File: config.mk
export PLATFORM = ihp-sg13g2
export DESIGN_NAME = truco_placar
export DESIGN_NICKNAME = d
export VERILOG_FILES = /design/src/rtl/truco_placar.sv
export SDC_FILE = /design/constraint.sdc
export NUM_CORES = 1
export LEC_CHECK = 0
export BUFFER_PORTS_ARGS = -buffer_cell sg13g2_buf_1
export CORE_AREA = 22 22 85 88
export CTS_CLUSTER_DIAMETER = 100
export DETAILED_ROUTE_END_ITERATION = 10
export DIE_AREA = 0 0 107 110
export GPL_TIMING_DRIVEN = 0
export HOLD_SLACK_MARGIN = 0.1
export PLACE_DENSITY = 0.77
export RECOVER_POWER = 100
export SETUP_SLACK_MARGIN = 0.05
export SLEW_MARGIN = 10
export SYNTH_ARGS = -nofsm -noshare
export SYNTH_HDL_FRONTEND = slang
export SYNTH_SLANG_ARGS = --single-unit
File: constraint.sdc
create_clock -name Clk -period 2.7 [get_ports Clk]
set_input_delay 0.54 -clock Clk [delete_from_list [all_inputs] [get_ports Clk]]
set_output_delay 0.54 -clock Clk [all_outputs]
set_load 0.005 [all_outputs]
File: src/rtl/truco_placar.sv
// Truco scoreboard: scores each trick from the comparator, resolves best-of-three hands and accumulates game score.
// Optional stakes raising (TrucoReq / HandValue) is enabled by defining TRUCO_STAKES_EN.
module truco_placar #(
  parameter int WIN_SCORE = 12,
  parameter int SCORE_W   = 4
) (
  input  logic               Clk,
  input  logic               Clr,
  input  logic [2:0]         PS1,
  input  logic [2:0]         PS2,
  input  logic               End,
  input  logic               NewGame,
`ifdef TRUCO_STAKES_EN
  input  logic               TrucoReq,
  output logic [3:0]         HandValue,
`endif
  output logic [SCORE_W-1:0] Score1,
  output logic [SCORE_W-1:0] Score2,
  output logic [1:0]         Trick,
  output logic               HandDone,
  output logic [1:0]         HandWinner,
  output logic               GameOver,
  output logic [1:0]         GameWinner
);

  typedef enum logic [2:0] {
    S_T1      = 3'd0,
    S_T2      = 3'd1,
    S_T3      = 3'd2,
    S_RESOLVE = 3'd3,
    S_OVER    = 3'd4
  } state_t;

  localparam logic [1:0] RES_TIE = 2'b00;
  localparam logic [1:0] RES_P1  = 2'b01;
  localparam logic [1:0] RES_P2  = 2'b10;
  localparam logic [SCORE_W-1:0] WIN_VAL = SCORE_W'(WIN_SCORE);

  state_t             state_q, state_d;
  logic               end_q;
  logic [1:0]         r1_q;
  logic [1:0]         trick_q;
  logic [1:0]         hand_winner_q;
  logic [SCORE_W-1:0] score_q [2];
  logic [3:0]         hand_value;

  logic               clear;
  logic               evt;
  logic [1:0]         cur_res;
  logic               resolve;
  logic [1:0]         decided;
  logic               any_win;

  assign clear   = ~Clr | NewGame;
  assign evt     = End & ~end_q;
  assign cur_res = (PS1 > PS2) ? RES_P1 : ((PS2 > PS1) ? RES_P2 : RES_TIE);
  assign any_win = (score_q[0] == WIN_VAL) || (score_q[1] == WIN_VAL);

  function automatic logic [SCORE_W-1:0] sat_add(input logic [SCORE_W-1:0] s,
                                                 input logic [3:0] v);
    logic [SCORE_W+3:0] sum;
    sum = (SCORE_W+4)'(s) + (SCORE_W+4)'(v);
    if (sum >= (SCORE_W+4)'(WIN_SCORE)) return WIN_VAL;
    return sum[SCORE_W-1:0];
  endfunction

  // State register
  always_ff @(posedge Clk) begin
    if (clear) state_q <= S_T1;
    else       state_q <= state_d;
  end

  // Next-state and hand decision
  always_comb begin
    state_d = state_q;
    resolve = 1'b0;
    decided = RES_TIE;
    case (state_q)
      S_T1: begin
        if (evt) state_d = S_T2;
      end
      S_T2: begin
        if (evt) begin
          if (r1_q != RES_TIE && (cur_res == r1_q || cur_res == RES_TIE)) begin
            resolve = 1'b1;
            decided = r1_q;
          end else if (r1_q == RES_TIE && cur_res != RES_TIE) begin
            resolve = 1'b1;
            decided = cur_res;
          end else begin
            state_d = S_T3;
          end
          if (resolve) state_d = S_RESOLVE;
        end
      end
      S_T3: begin
        // Reaching T3 means a split or a double tie; a tied third trick falls back to r1.
        if (evt) begin
          resolve = 1'b1;
          decided = (cur_res != RES_TIE) ? cur_res : r1_q;
          state_d = S_RESOLVE;
        end
      end
      S_RESOLVE: state_d = any_win ? S_OVER : S_T1;
      S_OVER:    state_d = S_OVER;
      default:   state_d = S_T1;
    endcase
  end

  // Outputs decoded from state
  always_comb begin
    HandDone   = 1'b0;
    GameOver   = 1'b0;
    GameWinner = 2'b00;
    case (state_q)
      S_RESOLVE: HandDone = 1'b1;
      S_OVER: begin
        GameOver   = 1'b1;
        GameWinner = (score_q[0] == WIN_VAL) ? RES_P1 : RES_P2;
      end
      default: ;
    endcase
  end

  // Hand bookkeeping; results become visible in the RESOLVE cycle itself.
  always_ff @(posedge Clk) begin
    if (clear) begin
      end_q         <= 1'b0;
      r1_q          <= RES_TIE;
      trick_q       <= 2'd0;
      hand_winner_q <= RES_TIE;
    end else begin
      end_q <= End;
      if (state_q == S_T1 && evt) begin
        r1_q    <= cur_res;
        trick_q <= 2'd1;
      end
      if (state_q == S_T2 && evt && !resolve) trick_q <= 2'd2;
      if (resolve) begin
        trick_q       <= 2'd0;
        hand_winner_q <= decided;
      end
    end
  end

`ifdef TRUCO_STAKES_EN
  logic [3:0] hand_value_q;

  always_ff @(posedge Clk) begin
    if (clear) begin
      hand_value_q <= 4'd1;
    end else if (state_q == S_RESOLVE) begin
      hand_value_q <= 4'd1;
    end else if (TrucoReq && (state_q == S_T1 || state_q == S_T2 || state_q == S_T3)) begin
      case (hand_value_q)
        4'd1:    hand_value_q <= 4'd3;
        4'd3:    hand_value_q <= 4'd6;
        4'd6:    hand_value_q <= 4'd9;
        default: hand_value_q <= 4'd12;
      endcase
    end
  end

  assign hand_value = hand_value_q;
  assign HandValue  = hand_value_q;
`else
  assign hand_value = 4'd1;
`endif

  generate
    for (genvar gi = 0; gi < 2; gi++) begin : g_score
      always_ff @(posedge Clk) begin
        if (clear)                      score_q[gi] <= '0;
        else if (resolve && decided[gi]) score_q[gi] <= sat_add(score_q[gi], hand_value);
      end
    end
  endgenerate

  assign Score1     = score_q[0];
  assign Score2     = score_q[1];
  assign Trick      = trick_q;
  assign HandWinner = hand_winner_q;

endmodule

==> results.yml, run 1 <==
grt:
  grt-busiest-layer: "Metal2"
  track_usage_pct: 5.104
  grt_use_metal3_pct: 6.815
  grt_pass1_wl_um: 6379
  overflow: 0
  metal4_usage_pct: 0
  antenna_found_initial: 0
  grt_util_metal2_pct: 14.46
  grt_max_degree: 9
  first_global_vias: 986
route:
  wl_per_cell_um: 21.50
  final_antenna_net_count: 0
  routed_wl_um: 3956
  remaining_drc_errors: 0
  drtPass1Iterations: 4
  vias_per_cell: 5.652
  drt_iter0_drc: 79
  vias: 1040
synth:
  synth_warnings: 1
  synth_area_leaders: "dfrbpq_1 45%, nor3_1 4.6%, o21ai_1 4.6%"
  yosysSeqAreaShare_pct: 44.96
  synth_seq_cells: 18
  synth.distinct_cells: 27
  synth_top_area_share_pct: 44.96
  syn_area_sq_mm: 0.001961
  syn_inst: 133
  yosysTopAreaCell: "dfrbpq_1"
  synth_area_per_cell_sq_um: 14.75
clock_network:
  htreeDepth: 2
  clkTransAtPathRegs_ps: 60
  cts_setup_buffers: 0
  cts_hold_buf: 0
  clk_latency_ps: 200
  cts_sinks: 18
  clockRootBuffer: "buf_2"
  cts_tree: "built"
  cts_made_buffers: 5
  cts_buffer_depth: 2
  ctsResizeCount: 0
floorplanning:
  die_h_um: 110
  die_w_um: 107
  dieArea_sq_mm: 0.01177
  rows: 17
  core_sq_mm: 0.004041
  num_io_pins: 26
  initial_core_util_pct: 48.54
  taps: 0
layout:
  fillerInstances: 246
  n_antenna_cell: 0
  seq_area_sq_um: 881.8
  drive_gt1_share_pct: 3.804
  nets: 194
  multi_input_area_sq_um: 959.8
  area_growth_pct: 18.69
sta:
  max_slew_margin_pct: 88.79
  period_share_pct: 61.16
  drv_fanout: 0
  setup-tns-final_ps: 0
  worstMarginPinSlew_ps: 281.0
  finalHoldViolations: 0
  period_needed_ps: 1651
  skew_ps: 8.170
  timing.fmax_mhz: 605.6
  slew_violations: 0
  grt_setup_unrepaired: "no"
  holdWs_ps: 297.3
  setup_viol: 0
critical_path:
  r2r-start: "state_q[0]$_SDFFE_PP0P_"
  max_stage_delay_ps: 270
  path_delay_family: "compound AO/OA/AOI/OAI gates"
  cp_max_fo: 7
  cp_num_cells: 8
  critPathKind: "input port to flop"
  arrival_ps: 1710
  crit_path_cell_trace: "buf_1 -> nand2b_1 -> a221oi_1 -> or2_1 -> a21o_1 -> buf_1 -> nand3_1 -> a221oi_1"
  critical_path.slowest_cell: "a221oi_1"
  path_buf_inv: 2
  startpoint: "PS2[1]"
  cp-start-kind: "input port"
  reg2reg_to: "score_q[1][2]$_SDFFCE_PN0P_"
  r2r_setup_slack_ps: 1300
  worst-r2r-cell-count: 7
  cp.required_ps: 2760
  worstSetupEndpointType: "flop"
placed_design:
  globalplace.congestion: 0.5056
  io_buffer_count: 25
  dp_hpwl_um: 3214
power:
  peakVddDrop_mv: 1.720
  leakagePower_nw: 111.4
  cellPowerDensity_mw_per_mm2: 217.7
run:
  drv_cap: 0
worst_hold_path:
  min_to: "HandWinner[0]$_SDFFE_PP0P_"
  hold_depth: 2
  hp-class: "flop to flop"
  hold_start: "HandWinner[0]$_SDFFE_PP0P_"
run_status:
  status: "finished clean"
synthesized netlist by cell type:
cell / n
nor2b_1: 5
nand2b_1: 7
nand3_1: 5
nand2_1: 10
a21o_1: 2
nor2_1: 8
dfrbpq_1: 18
or4_1: 2
buf_4: 1
and3_1: 2
or3_1: 2
nand4_1: 4
nor4_1: 2
inv_2: 1
buf_1: 1
inv_1: 12
o21ai_1: 10
nand3b_1: 1
a221oi_1: 4
xnor2_1: 3
mux2_1: 3
buf_2: 2
or2_1: 2
and2_1: 6
tiehi: 1
a21oi_1: 9
nor3_1: 10
cell usage in the layout, fill, tap and decap left out, types with 4 or more instances in the layout:
cell type,synthesis,routed
nand4_1,4,4
nor2b_1,5,5
nand2_1,10,10
dfrbpq_1,18,18
nand3_1,5,5
nor2_1,8,8
nor3_1,10,10
buf_1,1,30
a21oi_1,9,9
tiehi,1,18
inv_1,12,14
and2_1,6,6
a221oi_1,4,4
buf_2,2,6
o21ai_1,10,10
nand2b_1,7,7
how the worst max path moves through the flow:
stage                                        to  slack (ps)
global route        score_q[0][2]$_SDFFCE_PN0P_         950
finish              score_q[0][2]$_SDFFCE_PN0P_        1050
floorplan           score_q[1][2]$_SDFFCE_PN0P_        1200
global placement    score_q[1][2]$_SDFFCE_PN0P_         990
CTS                 score_q[0][2]$_SDFFCE_PN0P_        1140
detailed placement  score_q[0][2]$_SDFFCE_PN0P_         930
stage by stage:
| step | power [mW] | utilization (%) | instance area, sq um | instances | setup WS (ps) |
|---|---|---|---|---|---|
| after global routing | 0.5257 | 57.61 | 2328 | 184 | 947.4 |
| after detailed placement | 0.4107 | 56.44 | 2281 | 177 | 931.8 |
| after floorplan | 0.3985 | - | 2085 | 150 | 1199 |
| after global placement | 0.4081 | 56.08 | 2266 | 175 | 992.5 |
| final | 0.5067 | 57.61 | 2328 | 184 | 1049 |
| after CTS | 0.5096 | 57.84 | 2337 | 184 | 1143 |
logic make-up after synthesis:
family                 after synthesis  synth area share (%)
AND/OR/NAND/NOR                     66                 30.90
multiplexers                         3                 2.775
AO/OA/AOI/OAI                       25                 13.04
buffers and inverters               17                 5.735
XOR/XNOR                             3                 2.220
other                                1                0.3700
flip-flops                          18                 44.96
state kept, by name, summed over array words and instances, names as in the netlist:
register,cells
state_q,3
score_q,8
end_q,1
Trick,2
r1_q,2
HandWinner,2
cell type report:
class | instances | share of cell area, %
Clock inverter | 2 | 0.4677
Clock buffer | 5 | 1.949
Sequential cell | 18 | 37.88
Inverter | 13 | 3.118
Tie cell | 18 | 5.612
Multi-Input combinational cell | 97 | 41.23
Timing Repair Buffer | 27 | 8.418
Buffer | 4 | 1.325
layer usage:
metal / share of wire (%) / wire length [um]
Metal5: 0 / 0
Metal4: 2.7 / 106
Metal3: 37 / 1472
Metal2: 60 / 2377
worst reg2reg max path: cells and delay by family (launching register included):
family / cells / stage delay [ps]
simple gates: 5 / 840
compound gates: 1 / 80
buf+inv: 1 / 160
flops: 1 / 220
report_power, final:
group	internal (mW)	switching (mW)
logic	0.0161	0.0232
clock network	0.0391	0.0627
registers	0.363	0.00234
total	0.418	0.0883
Power figures use the tool's default switching activity.
==> run 2, diff against run 1 <==
CORE_AREA = unset   (was 22 22 85 88)
CORE_MARGIN = 22   (was unset)
CORE_UTILIZATION = 49   (was unset)
DIE_AREA = unset   (was 0 0 107 110)
PLACE_DENSITY = 0.79   (was 0.77)
clock period = 1.4 ns   (was 2.7 ns; I/O delays follow)
==> run 2 against run 1 <==
  * Combinational power rose by 110%
  * Non-clock buffer count up 8
  * Global-route usage decreased by 0.13 points
  * Count of clock-buffer cells in the layout unchanged
  * Core utilization rose by 6.0 points
  * First-iteration DRC count decreased by 22%
  * Sequential power rose by 93%
  * Sequential share of layout area down 1.4 points
  * Design area rose by 4.0%
  * Final cell count up 4.3%
==> results.yml, run 2 (synthesis gave the netlist of run 1 again) <==
sta:
  holdWs_ps: 273.2
  skew_ps: 12.45
  drv_fanout: 0
  slew_violations: 0
  finalHoldViolations: 0
  period_needed_ps: 1325
  worstMarginPinSlew_ps: 282.8
  setup_viol: 0
  max_slew_margin_pct: 88.72
  grt_setup_unrepaired: "yes"
  timing.fmax_mhz: 754.7
  setup-tns-final_ps: 0
  period_share_pct: 94.65
clock_network:
  cts_made_buffers: 5
  cts_tree: "built"
  htreeDepth: 2
  clockRootBuffer: "buf_2"
  clkTransAtPathRegs_ps: 60
  cts_hold_buf: 0
  cts_sinks: 18
  clk_latency_ps: 190
  cts_buffer_depth: 2
layout:
  largest_reg_flops: 8
  layout_common_cells: "36 x buf_1, 18 x tiehi, 17 x dfrbpq_1, 14 x inv_1"
  stdcell_count: 192
  largest-register: "score_q"
  area_growth_pct: 23.40
  n_antenna_cell: 0
  fillerInstances: 204
  stdcell_area_sq_mm: 0.002420
  final_common_cell: "buf_1"
  nets: 202
  drive_gt1_share_pct: 5.208
  reg_top3: "score_q x8, state_q x3"
critical_path:
  path_buf_inv: 2
  path_delay_family: "compound AO/OA/AOI/OAI gates"
  cp.required_ps: 1470
  cp-start-kind: "input port"
  cp_common_cell: "a221oi_1"
  max_stage_delay_ps: 270
  critPathKind: "input port to flop"
  arrival_ps: 1390
  cp_max_fo: 8
  critical_path.slowest_cell: "a221oi_1"
  worstSetupEndpointType: "flop"
  crit_path_cell_trace: "buf_1 -> nand2b_1 -> a221oi_1 -> nor3_1 -> a221oi_1 -> buf_2 -> or4_1 -> and3_1"
floorplanning:
  core_sq_mm: 0.003803
  dieArea_sq_mm: 0.01151
  die_h_um: 107.3
  num_io_pins: 26
  initial_core_util_pct: 51.57
  taps: 0
  die_w_um: 107.3
  rows: 16
route:
  remaining_drc_errors: 0
  vias_per_cell: 5.422
  metal4_length_um: 105
  wirelength_metal2_um: 2007
  vias: 1041
  drtPass1Iterations: 5
  wl_metal3_um: 1617
  routed_wl_um: 3738
  wl_per_cell_um: 19.47
  drt_iter0_drc: 62
  final_antenna_net_count: 0
power:
  cellPowerDensity_mw_per_mm2: 402.5
  internal_power_uw: 811.8
  combPwrFrac_pct: 8.3
  p_seq_share_pct: 72.4
  sw_frac_of_total_pct: 16.67
  p_sw_uw: 162.4
  pwr-share-clk_pct: 19.3
  peakVddDrop_mv: 3.915
  leakagePower_nw: 95.32
  power_uw: 974.3
grt:
  grt_max_degree: 9
  grt_pass1_wl_um: 6105
  overflow: 0
  first_global_vias: 1054
  track_usage_pct: 4.970
  antenna_found_initial: 0
worst_hold_path:
  hp-class: "input port to flop"
placed_design:
  io_buffer_count: 25
  dp_hpwl_um: 2945
  place_area_sq_mm: 0.002281
  globalplace.congestion: 0.5363
  dp_cells: 177
run:
  drv_cap: 0
run_status:
  status: "finished clean"
==> run 2: stage by stage <==
step / utilization, % / setup slack (ps)
6_report: 63.64 / 74.90
5_1_grt: 63.64 / 18.19
4_1_cts: 61.45 / 73.61
3_5_place_dp: 59.97 / -88.08
3_3_place_gp: 59.59 / -38.27
2_1_floorplan: - / 158.7
==> run 2: area by class of cell <==
cell class,instances,area (sq um),area share [%]
multi-input combinational,97,959.8,39.65
tie,18,130.6,5.397
timing repair buffer,35,254.0,10.49
sequential,18,883.6,36.51
clock inverter,2,10.89,0.4498
inverter,13,72.58,2.999
clock buffer,5,45.36,1.874
buffer,4,63.50,2.624
==> run 2: power groups by stage <==
| stage | clock [mW] | combinational, mW | sequential [mW] |
|---|---|---|---|
| 2_1_floorplan | 0 | 0.0527 | 0.716 |
| 3_3_place_gp | 0 | 0.0704 | 0.716 |
| 3_5_place_dp | 0 | 0.0733 | 0.717 |
| 4_1_cts | 0.194 | 0.0738 | 0.705 |
| 5_1_grt | 0.216 | 0.0910 | 0.704 |
| 6_report | 0.188 | 0.0809 | 0.706 |
==> run 2: path summary, 6_finish.rpt <==
path,from,to,slack [ps],cells past startpoint
max,PS2[1],score_q[1][2]$_SDFFCE_PN0P_,70,8
min,End,end_q$_SDFF_PP0_,270,2
min reg2reg,Trick[1]$_SDFFE_PP0P_,Trick[1]$_SDFFE_PP0P_,300,2
max reg2reg,state_q[0]$_SDFFE_PP0P_,score_q[1][2]$_SDFFCE_PN0P_,100,8
==> run 2: repair_timing <==
item,in CTS,in global routing
hold endpoints to repair,0,0
setup buffers,0,8
setup endpoints to repair,0,8
gates resized for setup,0,4
==> run 2: metal layers <==
| metal | share of wire, % | up-vias | track usage (%) |
|---|---|---|---|
| Metal1 | - | 571 | - |
| Metal5 | 0.19 | - | 0 |
| Metal3 | 43 | 29 | 7.572 |
| Metal2 | 54 | 439 | 13.04 |
| Metal4 | 2.8 | 2 | 0 |
==> run 3, diff against run 2 <==
--- a/config.mk
+++ b/config.mk
@@ -14,5 +14,4 @@
 export HOLD_SLACK_MARGIN = 0.1
 export PLACE_DENSITY = 0.79
-export RECOVER_POWER = 100
 export SETUP_SLACK_MARGIN = 0.05
 export SLEW_MARGIN = 10
==> constraint.sdc (replaced) <==
create_clock -name Clk -period 1.4 [get_ports Clk]
set_input_delay 0.14 -clock Clk [delete_from_list [all_inputs] [get_ports Clk]]
set_output_delay 0.14 -clock Clk [all_outputs]
set_load 0.005 [all_outputs]
==> run 3 against run 2 <==
  * Register-to-register slack barely moved
  * Clock power barely moved
  * Global-route usage did not move
  * Worst setup slack improved by 19 ps
  * Via count fell by 1.6%
  * Sequential cell count did not move
  * Core utilization barely moved
  * Clock skew barely moved
  * Power barely moved
  * Critical path type is now flop to flop
==> results.yml, run 3 (synthesis gave the netlist of run 1 again) <==
layout:
  layout_common_cells: "36 x buf_1, 18 x tiehi, 16 x dfrbpq_1, 14 x inv_1"
  nets: 202
  drive_gt1_share_pct: 5.729
  reg_top3: "score_q x8, state_q x3"
  final_common_cell: "buf_1"
  fin_util_pct: 63.69
  n_antenna_cell: 0
  fillerInstances: 203
  stdcell_count: 192
  area_growth_pct: 23.50
  largest-register: "score_q"
  stdcell_area_sq_mm: 0.002422
  largest_reg_flops: 8
worst_hold_path:
  hp-class: "input port to flop"
  hold_depth: 2
critical_path:
  cp_max_fo: 8
  cp.required_ps: 1470
  worstSetupEndpointType: "flop"
  critPathKind: "flop to flop"
  worst-r2r-cell-count: 8
  cp-start-kind: "flop"
  arrival_ps: 1380
  r2r_setup_slack_ps: 90
sta:
  holdWs_ps: 133.2
  slew_violations: 0
  postLayoutSetupSlackWorst_ps: 93.78
  period_needed_ps: 1306
  worstMarginPinSlew_ps: 278.4
  finalHoldViolations: 0
  timing.fmax_mhz: 765.6
  skew_ps: 12.46
  setup-tns-final_ps: 0
  setup_viol: 0
  period_share_pct: 93.30
  drv_fanout: 0
  max_slew_margin_pct: 88.90
  grt_setup_unrepaired: "yes"
clock_network:
  cts_made_buffers: 5
  cts_sinks: 18
  htreeDepth: 2
  clk_latency_ps: 190
  clockRootBuffer: "buf_2"
  cts_buffer_depth: 2
  clkTransAtPathRegs_ps: 60
  cts_tree: "built"
power:
  internal_power_uw: 812.0
  combPwrFrac_pct: 8.3
  p_sw_uw: 162.2
  p_seq_share_pct: 72.4
  power_uw: 974.3
  peakVddDrop_mv: 3.915
  leakagePower_nw: 95.39
  cellPowerDensity_mw_per_mm2: 402.3
  sw_frac_of_total_pct: 16.65
  pwr-share-clk_pct: 19.3
route:
  routed_wl_um: 3709
  remaining_drc_errors: 0
  vias_per_cell: 5.333
  wl_metal3_um: 1620
  vias: 1024
  wl_per_cell_um: 19.32
  final_antenna_net_count: 0
  metal4_length_um: 94
  drt_iter0_drc: 62
  wirelength_metal2_um: 1994
  drtPass1Iterations: 4
placed_design:
  globalplace.congestion: 0.5363
  io_buffer_count: 25
  post-place-ws_ps: 51.92
  dp_cells: 177
  place_area_sq_mm: 0.002281
  dp_hpwl_um: 2945
run_status:
  status: "finished clean"
floorplanning:
  num_io_pins: 26
  rows: 16
  die_h_um: 107.3
  taps: 0
  core_sq_mm: 0.003803
  initial_core_util_pct: 51.57
  dieArea_sq_mm: 0.01151
  die_w_um: 107.3
run:
  drv_cap: 0
grt:
  grt_pass1_wl_um: 6105
  grt_max_degree: 9
  track_usage_pct: 4.970
  antenna_found_initial: 0
  first_global_vias: 1054
  overflow: 0
## run 3: cell count changes in the layout (fill, tap and decap cells not counted)
cell,delta
dfrbpq_2,+1
dfrbpq_1,-1
## run 3: layer usage
layer	GRT usage (%)	up-vias	part of all wire, %
Metal5	0	-	0
Metal4	0	0	2.5
Metal3	7.572	18	44
Metal2	13.04	435	54
Metal1	-	571	-
## run 3: cell type report
cell class | instances | area, sq um | area share, %
Multi-Input combinational cell | 97 | 959.8 | 39.63
Sequential cell | 18 | 885.4 | 36.55
Timing Repair Buffer | 35 | 254.0 | 10.49
Tie cell | 18 | 130.6 | 5.393
Inverter | 13 | 72.58 | 2.996
Buffer | 4 | 63.50 | 2.622
Clock buffer | 5 | 45.36 | 1.873
Clock inverter | 2 | 10.89 | 0.4494
## run 3: worst max-delay path: stages (launching register included)
cell,delay (ps)
dfrbpq_2,220
inv_2,50
or4_1,220
buf_8,90
o21ai_1,90
a221oi_1,110
buf_2,140
or4_1,190
and3_1,80
## run 3: power by group through the flow
| stage | Clock [mW] | Combinational, mW | Sequential [mW] |
|---|---|---|---|
| detailed placement | 0 | 0.0733 | 0.717 |
| global route | 0.216 | 0.0911 | 0.705 |
| global placement | 0 | 0.0704 | 0.716 |
| CTS | 0.194 | 0.0738 | 0.705 |
| finish | 0.188 | 0.0808 | 0.706 |
| floorplan | 0 | 0.0527 | 0.716 |
## run 3: worst paths after layout
| path | end | from |
|---|---|---|
| worst max register to register | score_q[1][2]$_SDFFCE_PN0P_ | state_q[0]$_SDFFE_PP0P_ |
| worst min register to register | Trick[1]$_SDFFE_PP0P_ | Trick[1]$_SDFFE_PP0P_ |
| worst min-delay path | end_q$_SDFF_PP0_ | End |
| worst max-delay path | score_q[1][2]$_SDFFCE_PN0P_ | state_q[0]$_SDFFE_PP0P_ |
## run 3: what timing repair did
item | 4_1_cts | 5_1_grt
setup endpoints to repair | 0 | 7
gates resized for setup | 0 | 4
hold buffers | 0 | 0
setup buffers | 0 | 8
